This design was run with modified .lib files in place of the original ASAP7 PDK's. Gate delays, capacitances and power were changed (see the excerpt below), so these are not the results of the original ASAP7. The PDK's .lef, .gds and wire RC files are unchanged.

[src/rtl/uart_pkg.sv]
// Shared definitions for the 8N1 UART transmitter: state encoding,
// default bit rate and frame constants.
package uart_pkg;

   typedef enum logic [1:0] {
      IDLE  = 2'd0,
      START = 2'd1,
      DATA  = 2'd2,
      STOP  = 2'd3
   } uart_state_t;

   // 50 MHz system clock / 115200 baud
   localparam int CLKS_PER_BIT_DEFAULT = 434;

   localparam int   DATA_BITS   = 8;
   localparam int   BIT_IDX_W   = $clog2(DATA_BITS);
   localparam logic STOP_LEVEL  = 1'b1;
   localparam logic IDLE_LEVEL  = 1'b1;
   localparam logic START_LEVEL = 1'b0;

   // Counter width for a modulo-n counter; never narrower than one bit.
   function automatic int cnt_width(input int n);
      return (n > 1) ? $clog2(n) : 1;
   endfunction

endpackage

[src/rtl/uart_baud_cnt.sv]
// Modulo-CLKS_PER_BIT baud counter. Counts 0..CLKS_PER_BIT-1 and wraps;
// a synchronous clear holds it at zero. tick marks the terminal count.
module uart_baud_cnt
   import uart_pkg::*;
#(
   parameter int CLKS_PER_BIT = CLKS_PER_BIT_DEFAULT
) (
   input  logic clk,
   input  logic n_rst,
   input  logic clear,
   output logic tick
);

   localparam int               CNT_W = cnt_width(CLKS_PER_BIT);
   localparam logic [CNT_W-1:0] TERM  = CNT_W'(CLKS_PER_BIT - 1);

   logic [CNT_W-1:0] cnt_r;

   // Free-running modulo counter, cleared while the transmitter is idle.
   always_ff @(posedge clk or negedge n_rst) begin
      if (!n_rst) begin
         cnt_r <= '0;
      end else if (clear) begin
         cnt_r <= '0;
      end else if (cnt_r == TERM) begin
         cnt_r <= '0;
      end else begin
         cnt_r <= cnt_r + CNT_W'(1);
      end
   end

   // Terminal-count decode of the registered count.
   assign tick = (cnt_r == TERM);

endmodule

[src/rtl/uart_tx.sv]
// 8N1 UART transmitter: one start bit, eight data bits LSB first, one
// stop bit. The byte is captured one cycle after start is accepted so
// that an upstream registered data byte lines up with its strobe.
module uart_tx
   import uart_pkg::*;
#(
   parameter int CLKS_PER_BIT = CLKS_PER_BIT_DEFAULT
) (
   input  logic       clk,
   input  logic       n_rst,
   input  logic       start,
   input  logic [7:0] data_in,
   output logic       tx,
   output logic       tx_done,
   output logic       busy
);

   localparam logic [BIT_IDX_W-1:0] LAST_BIT = BIT_IDX_W'(DATA_BITS - 1);

   uart_state_t              state_r;
   logic [DATA_BITS-1:0]     shift_r;
   logic [BIT_IDX_W-1:0]     bit_idx_r;
   logic                     load_r;
   logic                     baud_clear_s;
   logic                     baud_tick_s;

   // The bit timer only runs while a frame is in flight.
   assign baud_clear_s = (state_r == IDLE);

   uart_baud_cnt #(
      .CLKS_PER_BIT (CLKS_PER_BIT)
   ) u_baud_cnt (
      .clk   (clk),
      .n_rst (n_rst),
      .clear (baud_clear_s),
      .tick  (baud_tick_s)
   );

   // Frame sequencer with registered line, done and busy outputs.
   always_ff @(posedge clk or negedge n_rst) begin
      if (!n_rst) begin
         state_r   <= IDLE;
         shift_r   <= '0;
         bit_idx_r <= '0;
         load_r    <= 1'b0;
         tx        <= IDLE_LEVEL;
         tx_done   <= 1'b0;
         busy      <= 1'b0;
      end else begin
         tx_done <= 1'b0;
         case (state_r)
            IDLE: begin
               if (start) begin
                  state_r <= START;
                  tx      <= START_LEVEL;
                  busy    <= 1'b1;
                  load_r  <= 1'b1;
               end else begin
                  tx      <= IDLE_LEVEL;
                  busy    <= 1'b0;
               end
            end
            START: begin
               // First edge in START: data_in is valid one cycle after start.
               if (load_r) begin
                  shift_r <= data_in;
                  load_r  <= 1'b0;
               end
               if (baud_tick_s) begin
                  state_r   <= DATA;
                  tx        <= shift_r[0];
                  bit_idx_r <= '0;
               end
            end
            DATA: begin
               if (baud_tick_s) begin
                  if (bit_idx_r == LAST_BIT) begin
                     state_r <= STOP;
                     tx      <= STOP_LEVEL;
                  end else begin
                     shift_r   <= shift_r >> 1;
                     tx        <= shift_r[1];
                     bit_idx_r <= bit_idx_r + BIT_IDX_W'(1);
                  end
               end
            end
            STOP: begin
               if (baud_tick_s) begin
                  state_r <= IDLE;
                  tx      <= IDLE_LEVEL;
                  tx_done <= 1'b1;
                  busy    <= 1'b0;
               end
            end
            default: begin
               state_r <= IDLE;
               tx      <= IDLE_LEVEL;
               busy    <= 1'b0;
               load_r  <= 1'b0;
            end
         endcase
      end
   end

endmodule
[config.mk]
export PLATFORM = asap7
export DESIGN_NAME = uart_tx
export DESIGN_NICKNAME = d
export VERILOG_FILES = /design/src/rtl/uart_pkg.sv /design/src/rtl/uart_baud_cnt.sv /design/src/rtl/uart_tx.sv
export SDC_FILE = /design/constraint.sdc
export NUM_CORES = 1
export LEC_CHECK = 0
export BUFFER_PORTS_ARGS = -buffer_cell BUFx2_ASAP7_75t_R
export CORE_MARGIN = 1
export CORE_UTILIZATION = 55
export CORNER = TC
export DETAILED_ROUTE_END_ITERATION = 16
export GPL_TIMING_DRIVEN = 0
export PLACE_DENSITY_LB_ADDON = 0.2
export SYNTH_ARGS = -nofsm -noshare
export SYNTH_HDL_FRONTEND = slang
export SYNTH_SLANG_ARGS = --single-unit
export TC_NLDM_LIB_FILES = /design/modified/asap7sc7p5t_AO_RVT_TT_nldm_211120.lib /design/modified/asap7sc7p5t_INVBUF_RVT_TT_nldm_220122.lib /design/modified/asap7sc7p5t_OA_RVT_TT_nldm_211120.lib /design/modified/asap7sc7p5t_SIMPLE_RVT_TT_nldm_211120.lib /design/modified/asap7sc7p5t_SEQ_RVT_TT_nldm_220123.lib
[constraint.sdc]
# times in ps, capacitances in fF
create_clock -name clk -period 370 [get_ports clk]
set_input_delay 18.5 -clock clk [delete_from_list [all_inputs] [get_ports clk]]
set_output_delay 18.5 -clock clk [all_outputs]
set_load 10 [all_outputs]
[asap7_excerpts/config.mk]
# From asap7/config.mk (excerpt)
# A value set with ?= is a default, which the design's own settings replace.
export DONT_USE_CELLS          = *x1p*_ASAP7* *xp*_ASAP7*
export DONT_USE_CELLS          += SDF* ICG*
export PLACE_DENSITY ?= 0.60
export MIN_ROUTING_LAYER       ?= M2
export MIN_CLK_ROUTING_LAYER   ?= M4
export MAX_ROUTING_LAYER       ?= M7
[asap7_excerpts/tech.lef]
# From asap7/lef/asap7_tech_1x_201209.lef (excerpt)
LAYER M2
  TYPE ROUTING ;
  DIRECTION HORIZONTAL ;
  WIDTH 0.018 ;
  PITCH 0.045 0.036 ;
END M2
LAYER M3
  TYPE ROUTING ;
  DIRECTION VERTICAL ;
  PITCH 0.036 ;
  WIDTH 0.018 ;
END M3
LAYER M4
  TYPE ROUTING ;
  DIRECTION HORIZONTAL ;
  PITCH 0.048 ;
  WIDTH 0.024 ;
END M4
LAYER M5
  TYPE ROUTING ;
  DIRECTION VERTICAL ;
  PITCH 0.048 ;
  WIDTH 0.024 ;
END M5
LAYER M6
  TYPE ROUTING ;
  DIRECTION HORIZONTAL ;
  PITCH 0.064 ;
  WIDTH 0.032 ;
END M6
LAYER M7
  TYPE ROUTING ;
  DIRECTION VERTICAL ;
  PITCH 0.064 ;
  WIDTH 0.032 ;
  TYPE ROUTING ;
  DIRECTION VERTICAL ;
END M7
# From asap7/lef/asap7sc7p5t_28_R_1x_220121a.lef (excerpt)
SITE asap7sc7p5t
  CLASS CORE ;
  SIZE 0.054 BY 0.270 ;
END asap7sc7p5t
[asap7_excerpts/setRC.tcl]
# From asap7/setRC.tcl (excerpt)
# kohm/um and fF/um, for estimates until the routed wires are extracted.
set_layer_rc -layer M2 -resistance 4.62311E-02 -capacitance 1.84542E-01
set_layer_rc -layer M3 -resistance 3.63251E-02 -capacitance 1.53955E-01
set_layer_rc -layer M4 -resistance 2.03083E-02 -capacitance 1.89434E-01
set_layer_rc -layer M5 -resistance 1.93005E-02 -capacitance 1.71593E-01
set_layer_rc -layer M6 -resistance 1.18619E-02 -capacitance 1.76146E-01
set_layer_rc -layer M7 -resistance 1.25311E-02 -capacitance 1.47030E-01
set_wire_rc -signal -resistance 3.23151E-02 -capacitance 1.73323E-01
set_wire_rc -clock -resistance 5.13971E-02 -capacitance 1.44549E-01
[asap7_excerpts/modified/cells.lib]
/* modified .lib: these are not the original PDK's values */
/* Excerpt of the modified library that the flow read. It holds, for a selection of cell families,
   the type with the most instances after synthesis of run 1. Some cells of the worst setup path
   after synthesis of run 1 are included. Delay tables are given for some arcs of that path, cut to
   the rows and columns near its slews and loads. Of an arc's conditions, only those that set its
   delay on the path are kept. Further tables are examples, with their first few index points only.
   Units and nominal conditions, the same in each file, are given once. Other cells, attributes and
   tables are omitted. */
/* /design/modified/asap7sc7p5t_AO_RVT_TT_nldm_211120.lib (modified) */
library (asap7sc7p5t_AO_RVT_TT_nldm_211120) {
  delay_model : table_lookup;
  capacitive_load_unit (1,ff);
  leakage_power_unit : "1pW";
  time_unit : "1ps";
  voltage_unit : "1V";
  input_threshold_pct_fall : 50;
  input_threshold_pct_rise : 50;
  nom_voltage : 0.7;
  output_threshold_pct_fall : 50;
  output_threshold_pct_rise : 50;
  slew_lower_threshold_pct_fall : 10;
  slew_lower_threshold_pct_rise : 10;
  slew_upper_threshold_pct_fall : 90;
  slew_upper_threshold_pct_rise : 90;
  lu_table_template (delay_template_7x7_x1) {
    variable_1 : input_net_transition;
    variable_2 : total_output_net_capacitance;
  }
  cell (AO21x1_ASAP7_75t_R) {
    area : 0.08748;
    leakage_power () {
      value : 232.959;
    }
    pin (Y) {
      direction : output;
      function : "(A1 * A2) + (B)";
      max_capacitance : 46.08;
      timing () {
        related_pin : "A1";
        timing_sense : positive_unate;
        timing_type : combinational;
        cell_rise (delay_template_7x7_x1) {
          index_1 ("5, 10");
          index_2 ("0.72, 1.44, 2.88");
          values ( \
            "12.2848, 14.696, 19.0774", \
            "13.1011, 15.5111, 19.8885" \
          );
        }
      }
    }
    pin (A1) {
      direction : input;
      capacitance : 0.472621;
      rise_capacitance : 0.472621;
      fall_capacitance : 0.465357;
    }
    pin (A2) {
      direction : input;
      capacitance : 0.484517;
      rise_capacitance : 0.484517;
      fall_capacitance : 0.484168;
    }
    pin (B) {
      direction : input;
      capacitance : 0.485126;
      rise_capacitance : 0.479833;
      fall_capacitance : 0.485126;
    }
  }
}
/* /design/modified/asap7sc7p5t_INVBUF_RVT_TT_nldm_220122.lib (modified) */
library (asap7sc7p5t_INVBUF_RVT_TT_nldm_211120) {
  lu_table_template (delay_template_7x7_x1) {
    variable_1 : input_net_transition;
    variable_2 : total_output_net_capacitance;
  }
  cell (BUFx2_ASAP7_75t_R) {
    area : 0.0729;
    leakage_power () {
      value : 177.354;
    }
    pin (Y) {
      direction : output;
      function : "A";
      max_capacitance : 92.16;
      timing () {
        related_pin : "A";
        timing_sense : positive_unate;
        timing_type : combinational;
        cell_rise (delay_template_7x7_x1) {
          index_1 ("5, 10, 20");
          index_2 ("1.44, 2.88, 5.76");
          values ( \
            "12.8543, 15.371, 19.9061", \
            "14.2036, 16.6675, 21.2857", \
            "16.6558, 19.1363, 23.6513" \
          );
        }
      }
    }
    pin (A) {
      direction : input;
      capacitance : 0.609078;
      rise_capacitance : 0.609078;
      fall_capacitance : 0.609022;
    }
  }
  cell (INVx1_ASAP7_75t_R) {
    area : 0.04374;
    leakage_power () {
      value : 76.2266;
    }
    pin (Y) {
      direction : output;
      function : "!A";
      max_capacitance : 46.08;
      timing () {
        related_pin : "A";
        timing_sense : negative_unate;
        timing_type : combinational;
        cell_rise (delay_template_7x7_x1) {
          index_1 ("5, 10");
          index_2 ("0.72, 1.44, 2.88");
          values ( \
            "7.45972, 10.6286, 16.8215", \
            "9.39531, 12.5452, 18.6979" \
          );
        }
      }
    }
    pin (A) {
      direction : input;
      capacitance : 0.793508;
      rise_capacitance : 0.793508;
      fall_capacitance : 0.793148;
    }
  }
}
/* /design/modified/asap7sc7p5t_OA_RVT_TT_nldm_211120.lib (modified) */
library (asap7sc7p5t_OA_RVT_TT_nldm_211120) {
  lu_table_template (delay_template_7x7_x1) {
    variable_1 : input_net_transition;
    variable_2 : total_output_net_capacitance;
  }
  power_lut_template (power_template_7x7_x1) {
    variable_1 : input_transition_time;
    variable_2 : total_output_net_capacitance;
  }
  cell (OA211x2_ASAP7_75t_R) {
    area : 0.11664;
    pin (Y) {
      direction : output;
      function : "(A1 * B * C) + (A2 * B * C)";
      max_capacitance : 92.16;
      timing () {
        related_pin : "C";
        timing_sense : positive_unate;
        timing_type : combinational;
        when : "(A1 * A2 * B)";
        cell_fall (delay_template_7x7_x1) {
          index_1 ("20, 40");
          index_2 ("1.44, 2.88");
          values ( \
            "38.7357, 42.4839", \
            "45.7921, 49.5347" \
          );
        }
      }
    }
    pin (A1) {
      direction : input;
      capacitance : 0.595472;
      rise_capacitance : 0.58941;
      fall_capacitance : 0.595472;
    }
    pin (A2) {
      direction : input;
      capacitance : 0.630628;
      rise_capacitance : 0.630314;
      fall_capacitance : 0.630628;
    }
    pin (B) {
      direction : input;
      capacitance : 0.480451;
      rise_capacitance : 0.480451;
      fall_capacitance : 0.47281;
    }
    pin (C) {
      direction : input;
      capacitance : 0.493434;
      rise_capacitance : 0.493434;
      fall_capacitance : 0.482944;
    }
  }
  cell (OA21x2_ASAP7_75t_R) {
    area : 0.10206;
    leakage_power () {
      value : 261.398;
    }
    pin (Y) {
      direction : output;
      function : "(A1 * B) + (A2 * B)";
      max_capacitance : 92.16;
      internal_power () {
        related_pin : "B";
        when : "(!A1 * A2)";
        rise_power (power_template_7x7_x1) {
          index_1 ("5, 10");
          index_2 ("1.44, 2.88, 5.76");
          values ( \
            "0.120142, 0.125948, 0.131839", \
            "0.117581, 0.123212, 0.129253" \
          );
        }
      }
    }
    pin (A1) {
      direction : input;
      capacitance : 0.676714;
      rise_capacitance : 0.667517;
      fall_capacitance : 0.676714;
    }
    pin (A2) {
      direction : input;
      capacitance : 0.713567;
      rise_capacitance : 0.712387;
      fall_capacitance : 0.713567;
    }
    pin (B) {
      direction : input;
      capacitance : 0.698638;
      rise_capacitance : 0.698638;
      fall_capacitance : 0.689435;
    }
  }
}
/* /design/modified/asap7sc7p5t_SIMPLE_RVT_TT_nldm_211120.lib (modified) */
library (asap7sc7p5t_SIMPLE_RVT_TT_nldm_211120) {
  lu_table_template (delay_template_7x7_x1) {
    variable_1 : input_net_transition;
    variable_2 : total_output_net_capacitance;
  }
  power_lut_template (power_template_7x7_x1) {
    variable_1 : input_transition_time;
    variable_2 : total_output_net_capacitance;
  }
  cell (AND3x1_ASAP7_75t_R) {
    area : 0.08748;
    leakage_power () {
      value : 152.148;
    }
    pin (Y) {
      direction : output;
      function : "(A * B * C)";
      max_capacitance : 46.08;
      timing () {
        related_pin : "A";
        timing_sense : positive_unate;
        timing_type : combinational;
        cell_rise (delay_template_7x7_x1) {
          index_1 ("5, 10, 20");
          index_2 ("0.72, 1.44");
          values ( \
            "16.2084, 19.0073", \
            "17.1673, 20.0012", \
            "19.2882, 22.0407" \
          );
        }
      }
    }
    pin (A) {
      direction : input;
      capacitance : 0.518984;
      rise_capacitance : 0.51841;
      fall_capacitance : 0.518984;
    }
    pin (B) {
      direction : input;
      capacitance : 0.486653;
      rise_capacitance : 0.486653;
      fall_capacitance : 0.476169;
    }
    pin (C) {
      direction : input;
      capacitance : 0.486015;
      rise_capacitance : 0.486015;
      fall_capacitance : 0.474564;
    }
  }
  cell (NAND2x1_ASAP7_75t_R) {
    area : 0.08748;
    leakage_power () {
      value : 154.188;
    }
    pin (Y) {
      direction : output;
      function : "(!A) + (!B)";
      max_capacitance : 46.08;
      timing () {
        related_pin : "A";
        timing_sense : negative_unate;
        timing_type : combinational;
        cell_fall (delay_template_7x7_x1) {
          index_1 ("40, 80");
          index_2 ("0.72, 1.44");
          values ( \
            "15.7347, 19.4078", \
            "19.3794, 24.4104" \
          );
        }
      }
    }
    pin (A) {
      direction : input;
      capacitance : 0.841656;
      rise_capacitance : 0.841656;
      fall_capacitance : 0.810875;
    }
    pin (B) {
      direction : input;
      capacitance : 0.841781;
      rise_capacitance : 0.840517;
      fall_capacitance : 0.841781;
    }
  }
  cell (NOR2x1_ASAP7_75t_R) {
    area : 0.08748;
    leakage_power () {
      value : 208.44;
    }
    pin (Y) {
      direction : output;
      function : "(!A * !B)";
      max_capacitance : 46.08;
      timing () {
        related_pin : "A";
        timing_sense : negative_unate;
        timing_type : combinational;
        cell_rise (delay_template_7x7_x1) {
          index_1 ("5, 10, 20");
          index_2 ("0.72, 1.44, 2.88");
          values ( \
            "10.4457, 13.6034, 19.8241", \
            "12.138, 15.3206, 21.5736", \
            "14.8248, 18.3663, 24.6529" \
          );
        }
      }
      internal_power () {
        related_pin : "B";
        rise_power (power_template_7x7_x1) {
          index_1 ("5, 10");
          index_2 ("0.72, 1.44");
          values ( \
            "0.218958, 0.223249", \
            "0.212016, 0.218619" \
          );
        }
      }
    }
    pin (A) {
      direction : input;
      capacitance : 1.27173;
      rise_capacitance : 1.22395;
      fall_capacitance : 1.27173;
    }
    pin (B) {
      direction : input;
      capacitance : 1.29182;
      rise_capacitance : 1.29182;
      fall_capacitance : 1.28868;
    }
  }
  cell (OR3x1_ASAP7_75t_R) {
    area : 0.08748;
    leakage_power () {
      value : 143.24;
    }
    pin (Y) {
      direction : output;
      function : "(A) + (B) + (C)";
      max_capacitance : 46.08;
    }
    pin (A) {
      direction : input;
      capacitance : 0.591509;
      rise_capacitance : 0.591509;
      fall_capacitance : 0.589412;
    }
    pin (B) {
      direction : input;
      capacitance : 0.553062;
      rise_capacitance : 0.541743;
      fall_capacitance : 0.553062;
    }
    pin (C) {
      direction : input;
      capacitance : 0.553348;
      rise_capacitance : 0.540973;
      fall_capacitance : 0.553348;
    }
  }
  cell (OR3x2_ASAP7_75t_R) {
    area : 0.10206;
    pin (Y) {
      direction : output;
      function : "(A) + (B) + (C)";
      max_capacitance : 92.16;
      timing () {
        related_pin : "B";
        timing_sense : positive_unate;
        timing_type : combinational;
        cell_fall (delay_template_7x7_x1) {
          index_1 ("20, 40");
          index_2 ("1.44, 2.88, 5.76, 11.52");
          values ( \
            "35.148, 39.009, 45.176, 55.4621", \
            "39.6957, 43.518, 49.676, 59.9113" \
          );
        }
      }
    }
    pin (A) {
      direction : input;
      capacitance : 0.59146;
      rise_capacitance : 0.59146;
      fall_capacitance : 0.590717;
    }
    pin (B) {
      direction : input;
      capacitance : 0.551112;
      rise_capacitance : 0.539741;
      fall_capacitance : 0.551112;
    }
    pin (C) {
      direction : input;
      capacitance : 0.58047;
      rise_capacitance : 0.568895;
      fall_capacitance : 0.58047;
    }
  }
  cell (OR5x1_ASAP7_75t_R) {
    area : 0.11664;
    pin (Y) {
      direction : output;
      function : "(A) + (B) + (C) + (D) + (E)";
      max_capacitance : 46.08;
      timing () {
        related_pin : "E";
        timing_sense : positive_unate;
        timing_type : combinational;
        cell_fall (delay_template_7x7_x1) {
          index_1 ("10, 20, 40, 80");
          index_2 ("0.72, 1.44, 2.88, 5.76, 11.52");
          values ( \
            "43.273, 47.4774, 54.2533, 65.2842, 84.3607", \
            "45.0258, 49.235, 56.0053, 67.0345, 86.1286", \
            "48.0302, 52.2522, 59.013, 70.0407, 89.1275", \
            "52.5381, 56.8383, 63.6934, 74.8226, 93.9877" \
          );
        }
      }
    }
    pin (A) {
      direction : input;
      capacitance : 0.516661;
      rise_capacitance : 0.516661;
      fall_capacitance : 0.515297;
    }
    pin (B) {
      direction : input;
      capacitance : 0.469667;
      rise_capacitance : 0.458156;
      fall_capacitance : 0.469667;
    }
    pin (C) {
      direction : input;
      capacitance : 0.468006;
      rise_capacitance : 0.456165;
      fall_capacitance : 0.468006;
    }
    pin (D) {
      direction : input;
      capacitance : 0.468636;
      rise_capacitance : 0.457041;
      fall_capacitance : 0.468636;
    }
    pin (E) {
      direction : input;
      capacitance : 0.505944;
      rise_capacitance : 0.493509;
      fall_capacitance : 0.505944;
    }
  }
  cell (TIEHIx1_ASAP7_75t_R) {
    area : 0.04374;
    leakage_power () {
      value : 1.17496;
    }
    pin (H) {
      direction : output;
      function : "1";
    }
  }
  cell (XNOR2x2_ASAP7_75t_R) {
    area : 0.16038;
    leakage_power () {
      value : 368.998;
    }
    pin (Y) {
      direction : output;
      function : "(A * B) + (!A * !B)";
      max_capacitance : 92.16;
      timing () {
        related_pin : "A";
        timing_sense : positive_unate;
        timing_type : combinational;
        when : "B";
        cell_rise (delay_template_7x7_x1) {
          index_1 ("5, 10");
          index_2 ("1.44, 2.88, 5.76");
          values ( \
            "21.6738, 25.3315, 31.6131", \
            "22.8165, 26.4738, 32.7566" \
          );
        }
      }
    }
    pin (A) {
      direction : input;
      capacitance : 0.962928;
      rise_capacitance : 0.958709;
      fall_capacitance : 0.962928;
    }
    pin (B) {
      direction : input;
      capacitance : 0.930945;
      rise_capacitance : 0.930945;
      fall_capacitance : 0.827412;
    }
  }
}
/* /design/modified/asap7sc7p5t_SEQ_RVT_TT_nldm_220123.lib (modified) */
library (asap7sc7p5t_SEQ_RVT_TT_nldm_220123) {
  lu_table_template (delay_template_7x7) {
    variable_1 : input_net_transition;
    variable_2 : total_output_net_capacitance;
  }
  power_lut_template (passive_power_template_7x1) {
    variable_1 : input_transition_time;
  }
  cell (DFFASRHQNx1_ASAP7_75t_R) {
    area : 0.37908;
    leakage_power () {
      value : 562.682;
    }
    pin (QN) {
      direction : output;
      function : "IQN";
      max_capacitance : 46.08;
      timing () {
        related_pin : "CLK";
        timing_sense : non_unate;
        timing_type : rising_edge;
        cell_rise (delay_template_7x7) {
          index_1 ("5, 10");
          index_2 ("2.88, 5.76");
          values ( \
            "52.6513, 64.078", \
            "54.0516, 65.4791" \
          );
        }
      }
    }
    pin (CLK) {
      direction : input;
      capacitance : 0.536963;
      rise_capacitance : 0.536963;
      fall_capacitance : 0.534871;
      internal_power () {
        when : "(!D * !RESETN * !SETN * !QN)";
        rise_power (passive_power_template_7x1) {
          index_1 ("5, 10, 20");
          values ( \
            "0.237642, 0.235056, 0.230713" \
          );
        }
      }
    }
    pin (D) {
      direction : input;
      capacitance : 0.651548;
      rise_capacitance : 0.651548;
      fall_capacitance : 0.648156;
    }
    pin (RESETN) {
      direction : input;
      capacitance : 0.858156;
      rise_capacitance : 0.858156;
      fall_capacitance : 0.855296;
    }
    pin (SETN) {
      direction : input;
      capacitance : 1.25216;
      rise_capacitance : 1.2496;
      fall_capacitance : 1.25216;
    }
    ff (IQN,IQNN) {
      clear : "!SETN";
      clocked_on : "CLK";
      next_state : "!D";
      preset : "!RESETN";
    }
  }
}
(results with the modified .lib)
======== Cells and area after synthesis of run 1, for the excerpt's cell types ========
instances and area
  cell type                     number  total area (µm²)
  DFFASRHQNx1                   26      9.856
  OA21x2                        13      1.327
  NOR2x1                        13      1.137
  NAND2x1                       10      0.875
  INVx1                         10      0.437
  AO21x1                        9       0.787
  AND3x1                        8       0.700
  OR3x1                         6       0.525
  BUFx2                         3       0.219
  XNOR2x2                       2       0.321
  OR5x1                         2       0.233
  OA211x2                       1       0.117
  OR3x2                         1       0.102
  TIEHIx1                       1       0.044
  types not in the excerpt (9)  27      3.091
  total                         132     19.770

======== Cell delays on the worst setup path before layout of run 1 ========
No wires, ideal clock.
launch
  kind .................................... reg-to-reg
  clock arrival at the launching flip-flop .. 0.0 ps
arcs
  cell type    timing arc  transitions   input slew (ps)  load (fF)  cell delay (ps)  output arrival (ps)
  DFFASRHQNx1  CLK to QN   rise to rise  0.0              4.22       56.6             56.6
  NAND2x1      A to Y      rise to fall  40.8             0.51       14.7             71.3
  OR5x1        E to Y      fall to fall  13.6             2.96       55.2             126.5
  OR3x2        B to Y      fall to fall  29.9             4.94       45.6             172.1
  OR5x1        E to Y      fall to fall  24.7             2.01       52.6             224.7
  OA211x2      C to Y      fall to fall  23.8             0.65       38.0             262.8
at the end point
  data arrival time ....................... 262.8 ps
  data required time ...................... 363.0 ps
  path slack .............................. 100.3 ps

(results with the modified .lib)
==> results of run 1 <==
logic make-up (layout without fill, tap and decap cells):
| kind of cell | count (synthesis) | after routing | share of synthesized area |
|---|---|---|---|
| buffers and inverters | 13 | 31 | 0.0332 |
| flip-flops | 26 | 26 | 0.499 |
| AND/OR/NAND/NOR | 51 | 51 | 0.235 |
| AO/OA/AOI/OAI | 37 | 37 | 0.198 |
| other | 1 | 26 | 0.00221 |
| XOR/XNOR | 4 | 4 | 0.0324 |
per-layer routing:
metal,share of wire,GRT usage
M2,0.34,0.138
M3,0.53,0.134
M4,0.089,0.0138
M5,0.029,0.0191
M6,0,0
M7,0,0
critical path: cells and delay by family (launching register included):
family          cells  cell delay [ps]
compound gates      1               39
simple gates        4              174
flops               1               67
through the flow:
stage,util,power (µW),cells,hold WS [ps]
floorplan,-,140,157,-3.10
global placement,0.684,148,212,38.2
detailed placement,0.684,150,212,38.5
CTS,0.696,184,217,1.09
global route,0.696,190,217,0.194
finish,0.696,184,217,0.639
power breakdown:
part,internal (µW),leakage (µW),total (µW),switching (µW)
Clock,8.98,0.000443,35.7,26.8
Sequential,80.0,0.00872,98.4,18.4
Combinational,24.9,0.0168,49.9,25.0
Total,114,0.0259,184,70.2
final cells by class:
type | instances | area share
tap | 42 | 0.0522
sequential | 26 | 0.420
tie | 26 | 0.0485
inverter | 10 | 0.0187
timing repair buffer | 14 | 0.0435
clock buffer | 4 | 0.0143
buffer | 3 | 0.00933
multi-input combinational | 92 | 0.393
cell usage after synthesis:
library cell,instances
DFFASRHQNx1,26
NOR2x1,13
OA21x2,13
INVx1,10
NAND2x1,10
AO21x1,9
AND3x1,8
AOI21x1,7
OR3x1,6
AND2x2,5
OAI21x1,5
BUFx2,3
OR4x1,3
OR2x2,2
OR5x1,2
XNOR2x2,2
XOR2x2,2
AOI22x1,1
NAND3x1,1
OA211x2,1
OAI22x1,1
OR3x2,1
TIEHIx1,1
repair_timing:
item	in CTS	in global routing
hold buffers	1	0
endpoints found under the hold margin	25	0
gates resized for setup	0	0
flip-flops by register name, indices dropped and copies added (netlist names):
| register | count |
|---|---|
| bit_idx_r | 3 |
| busy | 1 |
| load_r | 1 |
| shift_r | 8 |
| state_r | 2 |
| tx | 1 |
| tx_done | 1 |
| u_baud_cnt.cnt_r | 9 |
layout by cell type, fill, tap and decap left out, types with 2 or more instances in the layout:
cell         netlist  routed
DFFASRHQNx1       26      26
TIEHIx1            1      26
BUFx2              3      20
OA21x2            13      13
NOR2x1            13      13
INVx1             10      10
NAND2x1           10      10
AO21x1             9       9
AND3x1             8       8
AOI21x1            7       7
OR3x1              6       6
AND2x2             5       5
OAI21x1            5       5
OR4x1              3       3
OR5x1              2       2
XOR2x2             2       2
XNOR2x2            2       2
OR2x2              2       2
path summary, 6_finish.rpt:
check | start | end | slack, ps | depth (start not counted)
min in group clk | data_in[6] | shift_r[6] | 1 | 4
max in group asynchronous | n_rst | tx | 323 | 2
hold reg to reg | shift_r[0] | shift_r[0] | 46 | 1
hold / removal | n_rst | shift_r[4] | 0.6 | 2
setup reg to reg | u_baud_cnt.cnt_r[1] | bit_idx_r[1] | 90 | 5
setup / recovery | u_baud_cnt.cnt_r[1] | bit_idx_r[1] | 90 | 5
==> out/metrics.json, run 1 <==
{
  "run_status": "finished, final reports clean",
  "synth_area_leader_cell": "DFFASRHQNx1",
  "ff_latch_count_synth": 26,
  "number_of_iterations_in_the_first_detailed_routing_pass": 2,
  "fp.dieH_um": 8.00,
  "worst_setup_path_start_kind": "flop",
  "worst_skew_pair_latency_ps": 39,
  "synth.top_cell.area_share": 0.499,
  "min-delay-path-class": "in -> async",
  "initial_core_util": 0.587,
  "grt.total_usage": 0.0626,
  "routed_wire_length_per_instance_um": 1.44,
  "cts_inserted_buffers": 3,
  "critical_path_required_ps": 409,
  "cap_violations": 0,
  "post-route-drc-count": 0,
  "vias_per_cell": 6.06,
  "maxSlewHeadroom": 0.694,
  "worst_path_largest_cell_delay_ps": 67,
  "ys_top_cells_by_area": "DFFASRHQNx1, OA21x2, NOR2x1",
  "wire_length_after_detailed_routing_um": 313,
  "insertedDiodeCount": 0,
  "drtAntennaViolNets": 0,
  "timing.final.setup_violations": 0,
  "clk_pin_slew_worst_paths_ps": 36,
  "htree_levels": 1,
  "layout_overhead_on_the_synthesized_area_pct": 18.6,
  "worst_setup_path_end_kind": "flop",
  "drv_slew": 0,
  "worst-slew-pin-transition_ps": 98.0,
  "final.period_utilization": 0.758,
  "die_area_um2": 63.9,
  "routed-wl-m4_um": 28,
  "worst_ep_arrival_time_ps": 319,
  "port_buffers": 13,
  "drive_above_1_share": 0.269,
  "worst_path_fanout_max": 5,
  "cts_post_setup_buffers_inserted": 0,
  "place_area_um2": 23.0,
  "dpl.hpwl_um": 238,
  "maximum_clock_rate_mhz": 3570,
  "seq_area_frac_synth": 0.499,
  "largest_net_degree_at_the_start_of_global_routing": 27,
  "grt_pass1_vias": 1254,
  "crit_chain": "NAND2x1 -> OR5x1 -> OR3x2 -> OR5x1 -> OA211x2",
  "preCtsSetupSlack_ps": 91.8,
  "multi_input_area_um2": 9.21,
  "tns_ps": 0,
  "vdd_ir_drop_max_uv": 2180,
  "worst_path_most_repeated_cell": "OR5x1",
  "cts_root_buffer": "BUFx2",
  "path_class": "reg -> reg",
  "grt_pass1_wl_um": 538,
  "m3_wirelength_um": 167,
  "placementRows": 21,
  "final_hold_viol_count": 0,
  "post-route-worst-setup-slack_ps": 89.6,
  "synth_area_um2": 19.8,
  "vias_after_detailed_routing": 1315,
  "nets": 187,
  "cellLeakagePower_uw": 0.0259,
  "rsz0062_at_grt": "no",
  "synth.yosys.warnings": 1,
  "final.min_clock_period_ps": 280,
  "cellPowerDensity_nw_per_um2": 7850,
  "finalClockSkew_ps": 4.56,
  "drt_iter0_drc": 8,
  "average_cell_area_after_synthesis_um2": 0.150,
  "m2_layer_wirelength_in_the_final_routing_um": 107,
  "fillers": 188,
  "core_area_um2": 33.7,
  "timing.critical_path.slowest_stage_cell": "DFFASRHQNx1",
  "globalplace.congestion": 0.482,
  "numClockSinks": 26,
  "synth_cell_type_count": 23,
  "ioPinCount": 14,
  "fp.dieW_um": 8.00,
  "grt_overflow": 0,
  "cts_max_path_buffers": 2,
  "layout.area.seq_um2": 9.86,
  "synth_cells": 132,
  "layout.cell_area.non_filler_um2": 23.4,
  "tritoncts_clock_tree": "done"
}
Power figures use the tool's default switching activity.
==> run 2, diff against run 1 <==
Clock period 370 ps to 279 ps, I/O delays scaled along.
(results with the modified .lib)
==> out/metrics.json, run 2 (synthesis gave the netlist of run 1 again) <==
{
  "post-route-drc-count": {"value": 0, "change": "unchanged"},
  "htree_levels": {"value": 1, "change": "unchanged"},
  "run_status": {"value": "finished, final reports clean", "change": "unchanged"},
  "layout_commonest_cell": "BUFx2",
  "worst_path_fanout_max": {"value": 5, "change": "unchanged"},
  "grt_overflow": {"value": 0, "change": "unchanged"},
  "maxSlewHeadroom": {"value": 0.710, "change": "was 0.694"},
  "critical_path.startpoint": {"value": "u_baud_cnt.cnt_r[2]", "change": "was u_baud_cnt.cnt_r[1]"},
  "reg.largest.list": {"value": "u_baud_cnt.cnt_r (9), shift_r (8), bit_idx_r (3)", "change": "unchanged"},
  "ioPinCount": {"value": 14, "change": "unchanged"},
  "critical_path_required": {"value": 317, "unit": "ps", "change": "was 409 ps"},
  "nets": {"value": 201, "change": "was 187"},
  "cellPowerDensity": {"value": 10200, "unit": "nW/µm²", "change": "was 7850 nW/µm²"},
  "drtAntennaViolNets": {"value": 0, "change": "unchanged"},
  "wire_length_after_detailed_routing": {"value": 333, "unit": "µm", "change": "was 313 µm"},
  "routed_wire_length_per_instance": {"value": 1.44, "unit": "µm", "change": "about the same"},
  "port_buffers": {"value": 13, "change": "unchanged"},
  "worst_ep_arrival_time": {"value": 310, "unit": "ps", "change": "was 319 ps"},
  "worst_setup_path_end_kind": {"value": "flop", "change": "unchanged"},
  "worst-slew-pin-transition": {"value": 92.8, "unit": "ps", "change": "was 98.0 ps"},
  "vias_after_detailed_routing": {"value": 1386, "change": "was 1315"},
  "drive_above_1_share": {"value": 0.328, "change": "was 0.269"},
  "worst-r2r-setup-slack": {"value": 7, "unit": "ps", "change": "was 90 ps"},
  "largest_net_degree_at_the_start_of_global_routing": {"value": 26, "change": "was 27"},
  "cts_root_buffer": {"value": "BUFx2", "change": "unchanged"},
  "final.min_clock_period": {"value": 272, "unit": "ps", "change": "was 280 ps"},
  "post-route-worst-setup-slack": {"value": 7.43, "unit": "ps", "change": "was 89.6 ps"},
  "min_hold_slack": {"value": 6.22, "unit": "ps", "change": "was 0.639 ps"},
  "final.period_utilization": {"value": 0.973, "change": "was 0.758"},
  "worst_setup_path_start_kind": {"value": "flop", "change": "unchanged"},
  "globalplace.congestion": {"value": 0.482, "change": "unchanged"},
  "number_of_iterations_in_the_first_detailed_routing_pass": {"value": 2, "change": "unchanged"},
  "grt_pass1_vias": {"value": 1304, "change": "was 1254"},
  "reg2reg_from": {"value": "u_baud_cnt.cnt_r[2]", "change": "was u_baud_cnt.cnt_r[1]"},
  "layout.cell_area.non_filler": {"value": 24.6, "unit": "µm²", "change": "was 23.4 µm²"},
  "grt_pass1_wl": {"value": 563, "unit": "µm", "change": "was 538 µm"},
  "dp.cells": {"value": 212, "change": "unchanged"},
  "finalClockSkew": {"value": 4.80, "unit": "ps", "change": "was 4.56 ps"},
  "tns": {"value": 0, "unit": "ps", "change": "unchanged"},
  "timing.final.setup_violations": {"value": 0, "change": "unchanged"},
  "cts_max_path_buffers": {"value": 2, "change": "unchanged"},
  "r2r_end": {"value": "bit_idx_r[1]", "change": "unchanged"},
  "min-delay-path-class": {"value": "in -> reg", "change": "was in -> async"},
  "logic_depth_of_the_worst_register_to_register_path": {"value": 5, "change": "unchanged"},
  "worst_skew_pair_latency": {"value": 39, "unit": "ps", "change": "about the same"},
  "grt.total_usage": {"value": 0.0658, "change": "was 0.0626"},
  "fp.dieW": {"value": 8.00, "unit": "µm", "change": "unchanged"},
  "layout.cells.most_common_list": {"value": "BUFx2, DFFASRHQNx1, TIEHIx1", "change": "was DFFASRHQNx1, TIEHIx1, BUFx2"},
  "top_register": {"value": "u_baud_cnt.cnt_r", "change": "unchanged"},
  "placementRows": {"value": 21, "change": "unchanged"},
  "dpl.hpwl": {"value": 238, "unit": "µm", "change": "unchanged"},
  "fp.dieH": {"value": 8.00, "unit": "µm", "change": "unchanged"},
  "cp-endpoint": {"value": "bit_idx_r[1]", "change": "unchanged"},
  "tritoncts_clock_tree": {"value": "done", "change": "unchanged"},
  "drv_slew": {"value": 0, "change": "unchanged"},
  "fillers": {"value": 185, "change": "was 188"},
  "rsz0062_at_grt": {"value": "no", "change": "unchanged"},
  "die_area": {"value": 63.9, "unit": "µm²", "change": "unchanged"},
  "numClockSinks": {"value": 26, "change": "unchanged"},
  "cts_inserted_buffers": {"value": 3, "change": "unchanged"},
  "flip_flop_count_of_the_largest_register_all_copies_and_words_added": {"value": 9, "change": "unchanged"},
  "drt_iter0_drc": {"value": 8, "change": "unchanged"},
  "preCtsSetupSlack": {"value": 0.819, "unit": "ps", "change": "was 91.8 ps"},
  "maximum_clock_rate": {"value": 3680, "unit": "MHz", "change": "was 3570 MHz"},
  "layout_overhead_on_the_synthesized_area": {"value": 24.2, "unit": "%", "change": "was 18.6%"},
  "cap_violations": {"value": 0, "change": "unchanged"},
  "cellLeakagePower": {"value": 0.0275, "unit": "µW", "change": "was 0.0259 µW"},
  "initial_core_util": {"value": 0.587, "change": "unchanged"},
  "insertedDiodeCount": {"value": 0, "change": "unchanged"},
  "path_class": {"value": "reg -> reg", "change": "unchanged"},
  "core_area": {"value": 33.7, "unit": "µm²", "change": "unchanged"},
  "place_area": {"value": 23.0, "unit": "µm²", "change": "unchanged"},
  "vias_per_cell": {"value": 6.00, "change": "was 6.06"},
  "clk_pin_slew_worst_paths": {"value": 36, "unit": "ps", "change": "about the same"},
  "vdd_ir_drop_max": {"value": 3040, "unit": "µV", "change": "was 2180 µV"},
  "finish.cell_count_without_fillers": {"value": 231, "change": "was 217"},
  "final_hold_viol_count": {"value": 0, "change": "unchanged"}
}
-- run 2: changes by cell type in the layout (fill, tap and decap cells not counted), sizes merged --
cell / before / now
BUF: 21 / 35
-- run 2: per-layer routing --
| layer | part of all wire | track usage | wire (µm) | up-vias |
|---|---|---|---|---|
| M1 | - | - | - | 537 |
| M2 | 0.35 | 0.147 | 117 | 765 |
| M3 | 0.53 | 0.142 | 176 | 71 |
| M4 | 0.084 | 0.0126 | 28 | 13 |
| M5 | 0.030 | 0.0191 | 10 | 0 |
| M6 | 0 | 0 | 0 | 0 |
| M7 | 0 | 0 | 0 | - |
-- run 2: final cells by class --
type | instances | area, µm² | area share
Timing Repair Buffer | 28 | 2.07 | 0.0843
Multi-Input combinational cell | 92 | 9.27 | 0.378
Clock buffer | 4 | 0.335 | 0.0137
Tie cell | 26 | 1.14 | 0.0463
Sequential cell | 26 | 9.86 | 0.401
Inverter | 10 | 0.437 | 0.0178
Tap cell | 42 | 1.22 | 0.0499
Buffer | 3 | 0.219 | 0.00891
-- run 2: report_power, final --
group | total (µW) | switching (µW) | internal (µW)
combinational | 76.6 | 38.6 | 38.0
sequential | 127 | 21.4 | 106
clock | 47.5 | 35.6 | 11.9
-- run 2: repair_timing --
item,4_1_cts,5_1_grt
resized for setup,0,1
endpoints found under the hold margin,34,0
hold buffers,13,0
setup buffers,1,1
pin swaps,0,0
endpoints found under the setup margin,1,3
-- run 2: critical path, cell delays in order (launching register included) --
cell and delay (ps):
DFFASRHQNx1 61, INVx1 12, OR5x1 56, OR3x2 48
OR5x1 54, OA211x2 39
-- run 2: worst min-delay path by stage --
stage	startpoint	endpoint	depth (start not counted)
detailed placement	n_rst	shift_r[4]	1
CTS	n_rst	tx	5
floorplan	n_rst	tx	0
finish	data_in[0]	shift_r[0]	4
global placement	n_rst	shift_r[5]	1
global route	data_in[0]	shift_r[0]	4
-- run 2: through the flow --
step | power, µW | utilization
2_1_floorplan | 186 | -
3_3_place_gp | 197 | 0.684
3_5_place_dp | 199 | 0.684
4_1_cts | 249 | 0.725
5_1_grt | 260 | 0.729
6_report | 251 | 0.729
==> run 3, diff against run 2 <==
Settings changed: SYNTH_HIERARCHICAL set to 1, SYNTH_MINIMUM_KEEP_SIZE set to 0.
(results with the modified .lib)
==> out/metrics.json, run 3 <==
{
  "finalClockSkew": {"value": 3.94, "unit": "ps", "change": "was 4.80 ps"},
  "async_flop_share": {"value": 1.00, "change": "unchanged"},
  "maxSlewHeadroom": {"value": 0.705, "change": "was 0.710"},
  "seq_area_frac_synth": {"value": 0.453, "change": "was 0.499"},
  "layout_commonest_cell": {"value": "BUFx2", "change": "unchanged"},
  "grt_pass1_wl": {"value": 628, "unit": "µm", "change": "was 563 µm"},
  "tns": {"value": 0, "unit": "ps", "change": "unchanged"},
  "ff_latch_count_synth": {"value": 26, "change": "unchanged"},
  "ys_top_cells_by_area": {"value": "DFFASRHQNx1, OAI21x1, OR3x1", "change": "was DFFASRHQNx1, OA21x2, NOR2x1"},
  "synth_area": {"value": 21.7, "unit": "µm²", "change": "was 19.8 µm²"},
  "ioPinCount": {"value": 14, "change": "unchanged"},
  "numClockSinks": {"value": 26, "change": "unchanged"},
  "fp.dieH": {"value": 8.29, "unit": "µm", "change": "was 8.00 µm"},
  "wire_length_after_detailed_routing": {"value": 392, "unit": "µm", "change": "was 333 µm"},
  "drive_above_1_share": {"value": 0.319, "change": "was 0.328"},
  "cts_root_buffer": {"value": "BUFx2", "change": "unchanged"},
  "synth_cells": {"value": 149, "change": "was 132"},
  "core_area": {"value": 36.9, "unit": "µm²", "change": "was 33.7 µm²"},
  "crit_chain": {"value": "NOR2x1 -> AND5x1 -> AND2x2 -> AND4x2 -> BUFx6f -> NOR2x2 -> OAI21x1", "change": "was INVx1 -> OR5x1 -> OR3x2 -> OR5x1 -> OA211x2"},
  "post_cts_resize_count": {"value": 0, "change": "unchanged"},
  "post-route-worst-setup-slack": {"value": 8.02, "unit": "ps", "change": "was 7.43 ps"},
  "final.min_clock_period": {"value": 271, "unit": "ps", "change": "was 272 ps"},
  "vdd_ir_drop_max": {"value": 2080, "unit": "µV", "change": "was 3040 µV"},
  "cts_max_path_buffers": {"value": 2, "change": "unchanged"},
  "average_cell_area_after_synthesis": {"value": 0.146, "unit": "µm²", "change": "was 0.150 µm²"},
  "timing.final.setup_violations": {"value": 0, "change": "unchanged"},
  "dpl.hpwl": {"value": 266, "unit": "µm", "change": "was 238 µm"},
  "synth.top_cell.area_share": {"value": 0.453, "change": "was 0.499"},
  "reg.largest.list": {"value": "u_baud_cnt/cnt_r (9), shift_r (8), bit_idx_r (3)", "change": "was u_baud_cnt.cnt_r (9), shift_r (8), bit_idx_r (3)"},
  "placementRows": {"value": 22, "change": "was 21"},
  "final.period_utilization": {"value": 0.971, "change": "was 0.973"},
  "top_register": {"value": "u_baud_cnt/cnt_r", "change": "was u_baud_cnt.cnt_r"},
  "drt_iter0_drc": {"value": 31, "change": "was 8"},
  "post-route-drc-count": {"value": 0, "change": "unchanged"},
  "cts_inserted_buffers": {"value": 3, "change": "unchanged"},
  "fin_util": {"value": 0.717, "change": "was 0.729"},
  "worst_setup_path_start_kind": {"value": "flop", "change": "unchanged"},
  "nets": {"value": 216, "change": "was 201"},
  "vias_after_detailed_routing": {"value": 1536, "change": "was 1386"},
  "die_area": {"value": 68.7, "unit": "µm²", "change": "was 63.9 µm²"},
  "drv_slew": {"value": 0, "change": "unchanged"},
  "clk_pin_slew_worst_paths": {"value": 36, "unit": "ps", "change": "about the same"},
  "layout.cells.most_common_list": {"value": "BUFx2, DFFASRHQNx1, TIEHIx1", "change": "unchanged"},
  "worst_skew_pair_latency": {"value": 39, "unit": "ps", "change": "about the same"},
  "worst_setup_path_end_kind": {"value": "flop", "change": "unchanged"},
  "critical_path_required": {"value": 303, "unit": "ps", "change": "was 317 ps"},
  "maximum_clock_rate": {"value": 3690, "unit": "MHz", "change": "was 3680 MHz"},
  "grt_overflow": {"value": 0, "change": "unchanged"},
  "initial_core_util": {"value": 0.589, "change": "was 0.587"},
  "cap_violations": {"value": 0, "change": "unchanged"},
  "run_status": {"value": "finished, final reports clean", "change": "unchanged"},
  "cellPowerDensity": {"value": 4980, "unit": "nW/µm²", "change": "was 10200 nW/µm²"},
  "final_hold_viol_count": {"value": 0, "change": "unchanged"},
  "htree_levels": {"value": 1, "change": "unchanged"},
  "routed_wire_length_per_instance": {"value": 1.58, "unit": "µm", "change": "was 1.44 µm"},
  "drtAntennaViolNets": {"value": 0, "change": "unchanged"},
  "min-delay-path-class": {"value": "in -> reg", "change": "unchanged"},
  "largest_net_degree_at_the_start_of_global_routing": {"value": 26, "change": "unchanged"},
  "worst_path_largest_cell_delay": {"value": 69, "unit": "ps", "change": "was 61 ps"},
  "timing.critical_path.slowest_stage_cell": {"value": "DFFASRHQNx1", "change": "unchanged"},
  "port_buffers": {"value": 13, "change": "unchanged"},
  "vias_per_cell": {"value": 6.19, "change": "was 6.00"},
  "synth_cell_type_count": {"value": 31, "change": "was 23"},
  "worst_ep_arrival_time": {"value": 295, "unit": "ps", "change": "was 310 ps"},
  "preCtsSetupSlack": {"value": 6.17, "unit": "ps", "change": "was 0.819 ps"},
  "number_of_iterations_in_the_first_detailed_routing_pass": {"value": 3, "change": "was 2"},
  "tritoncts_clock_tree": {"value": "done", "change": "unchanged"},
  "worst_path_fanout_max": {"value": 9, "change": "was 5"},
  "globalplace.congestion": {"value": 0.497, "change": "was 0.482"},
  "worst-slew-pin-transition": {"value": 94.4, "unit": "ps", "change": "was 92.8 ps"},
  "yosys-top-cells-count": {"value": "DFFASRHQNx1, INVx1, OR3x1, OAI21x1, OA21x2", "change": "was DFFASRHQNx1, NOR2x1, OA21x2, INVx1, NAND2x1"},
  "fp.dieW": {"value": 8.29, "unit": "µm", "change": "was 8.00 µm"},
  "layout_overhead_on_the_synthesized_area": {"value": 21.7, "unit": "%", "change": "was 24.2%"},
  "flip_flop_count_of_the_largest_register_all_copies_and_words_added": {"value": 9, "change": "unchanged"},
  "grt.total_usage": {"value": 0.0725, "change": "was 0.0658"},
  "synth-main-ff-cell": {"value": "DFFASRHQNx1", "change": "unchanged"},
  "most_numerous_cell_in_the_yosys_netlist": {"value": "DFFASRHQNx1", "change": "unchanged"},
  "synth_area_leader_cell": {"value": "DFFASRHQNx1", "change": "unchanged"},
  "path_class": {"value": "reg -> reg", "change": "unchanged"},
  "insertedDiodeCount": {"value": 0, "change": "unchanged"},
  "synth.yosys.warnings": {"value": 33, "change": "was 1"},
  "grt_pass1_vias": {"value": 1398, "change": "was 1304"},
  "cellLeakagePower": {"value": 0.0338, "unit": "µW", "change": "was 0.0275 µW"},
  "rsz0062_at_grt": {"value": "no", "change": "unchanged"}
}
run 3: power breakdown:
part	internal (µW)	switching (µW)	total [µW]
Combinational	5.12	10.1	15.2
Sequential	67.4	1.04	68.5
Clock	11.9	36.2	48.1
run 3: logic make-up (layout without fill, tap and decap cells):
group           count (synthesis)  in the layout  share of synthesized area
simple gates                   47             47                      0.201
compound gates                 43             43                      0.233
buf+inv                        27             58                     0.0778
flops                          26             26                      0.453
other cells                     2             26                    0.00402
xor+xnor                        4              4                     0.0309
run 3: stage by stage:
stage	power, µW	cell area [µm²]	hold slack, ps	std cells
6_report	132	26.5	3.46	248
5_1_grt	136	26.5	1.34	248
4_1_cts	132	25.9	3.02	242
3_5_place_dp	84.4	25.0	34.7	230
3_3_place_gp	84.1	25.0	34.3	230
2_1_floorplan	79.4	22.8	-7.65	173
run 3: worst max-delay path: cells and delay by family (launching register included):
family          cells  cell delay [ps]
compound gates      1               21
buf+inv             1               15
simple gates        5              148
flops               1               69
run 3: final cells by class:
cell class | instances | area (µm²)
tap | 44 | 1.28
sequential | 26 | 9.86
timing repair buffer | 27 | 2.06
buffer | 8 | 0.831
inverter | 19 | 0.860
multi-input combinational | 94 | 10.1
tie | 26 | 1.14
fill | 186 | 10.4
clock buffer | 4 | 0.335
run 3: path summary, 6_finish.rpt:
kind | startpoint | to | slack (ps) | cells after the start
max in group asynchronous | n_rst | shift_r[5] | 222 | 5
worst min register to register | load_r | load_r | 47 | 1
min in group asynchronous | n_rst | tx | 6 | 5
worst min-delay path | data_in[0] | shift_r[0] | 3 | 4
worst max register to register | u_baud_cnt/cnt_r[5] | shift_r[6] | 8 | 7
worst max-delay path | u_baud_cnt/cnt_r[5] | shift_r[6] | 8 | 7
run 3: what timing repair did:
action                                 4_1_cts  5_1_grt
endpoints found under the hold margin       29        0
hold buffers                                 8        0
setup endpoints to repair                    0        7
setup buffers                                0        6
run 3: layer usage:
metal | up-vias | share of wire | track usage | wire length (µm)
M6 | 0 | 0 | 0 | 0
M2 | 851 | 0.34 | 0.164 | 135
M7 | - | 0 | 0 | 0
M1 | 597 | - | - | -
M3 | 81 | 0.54 | 0.147 | 210
M4 | 7 | 0.094 | 0.0207 | 37
M5 | 0 | 0.023 | 0.0217 | 9
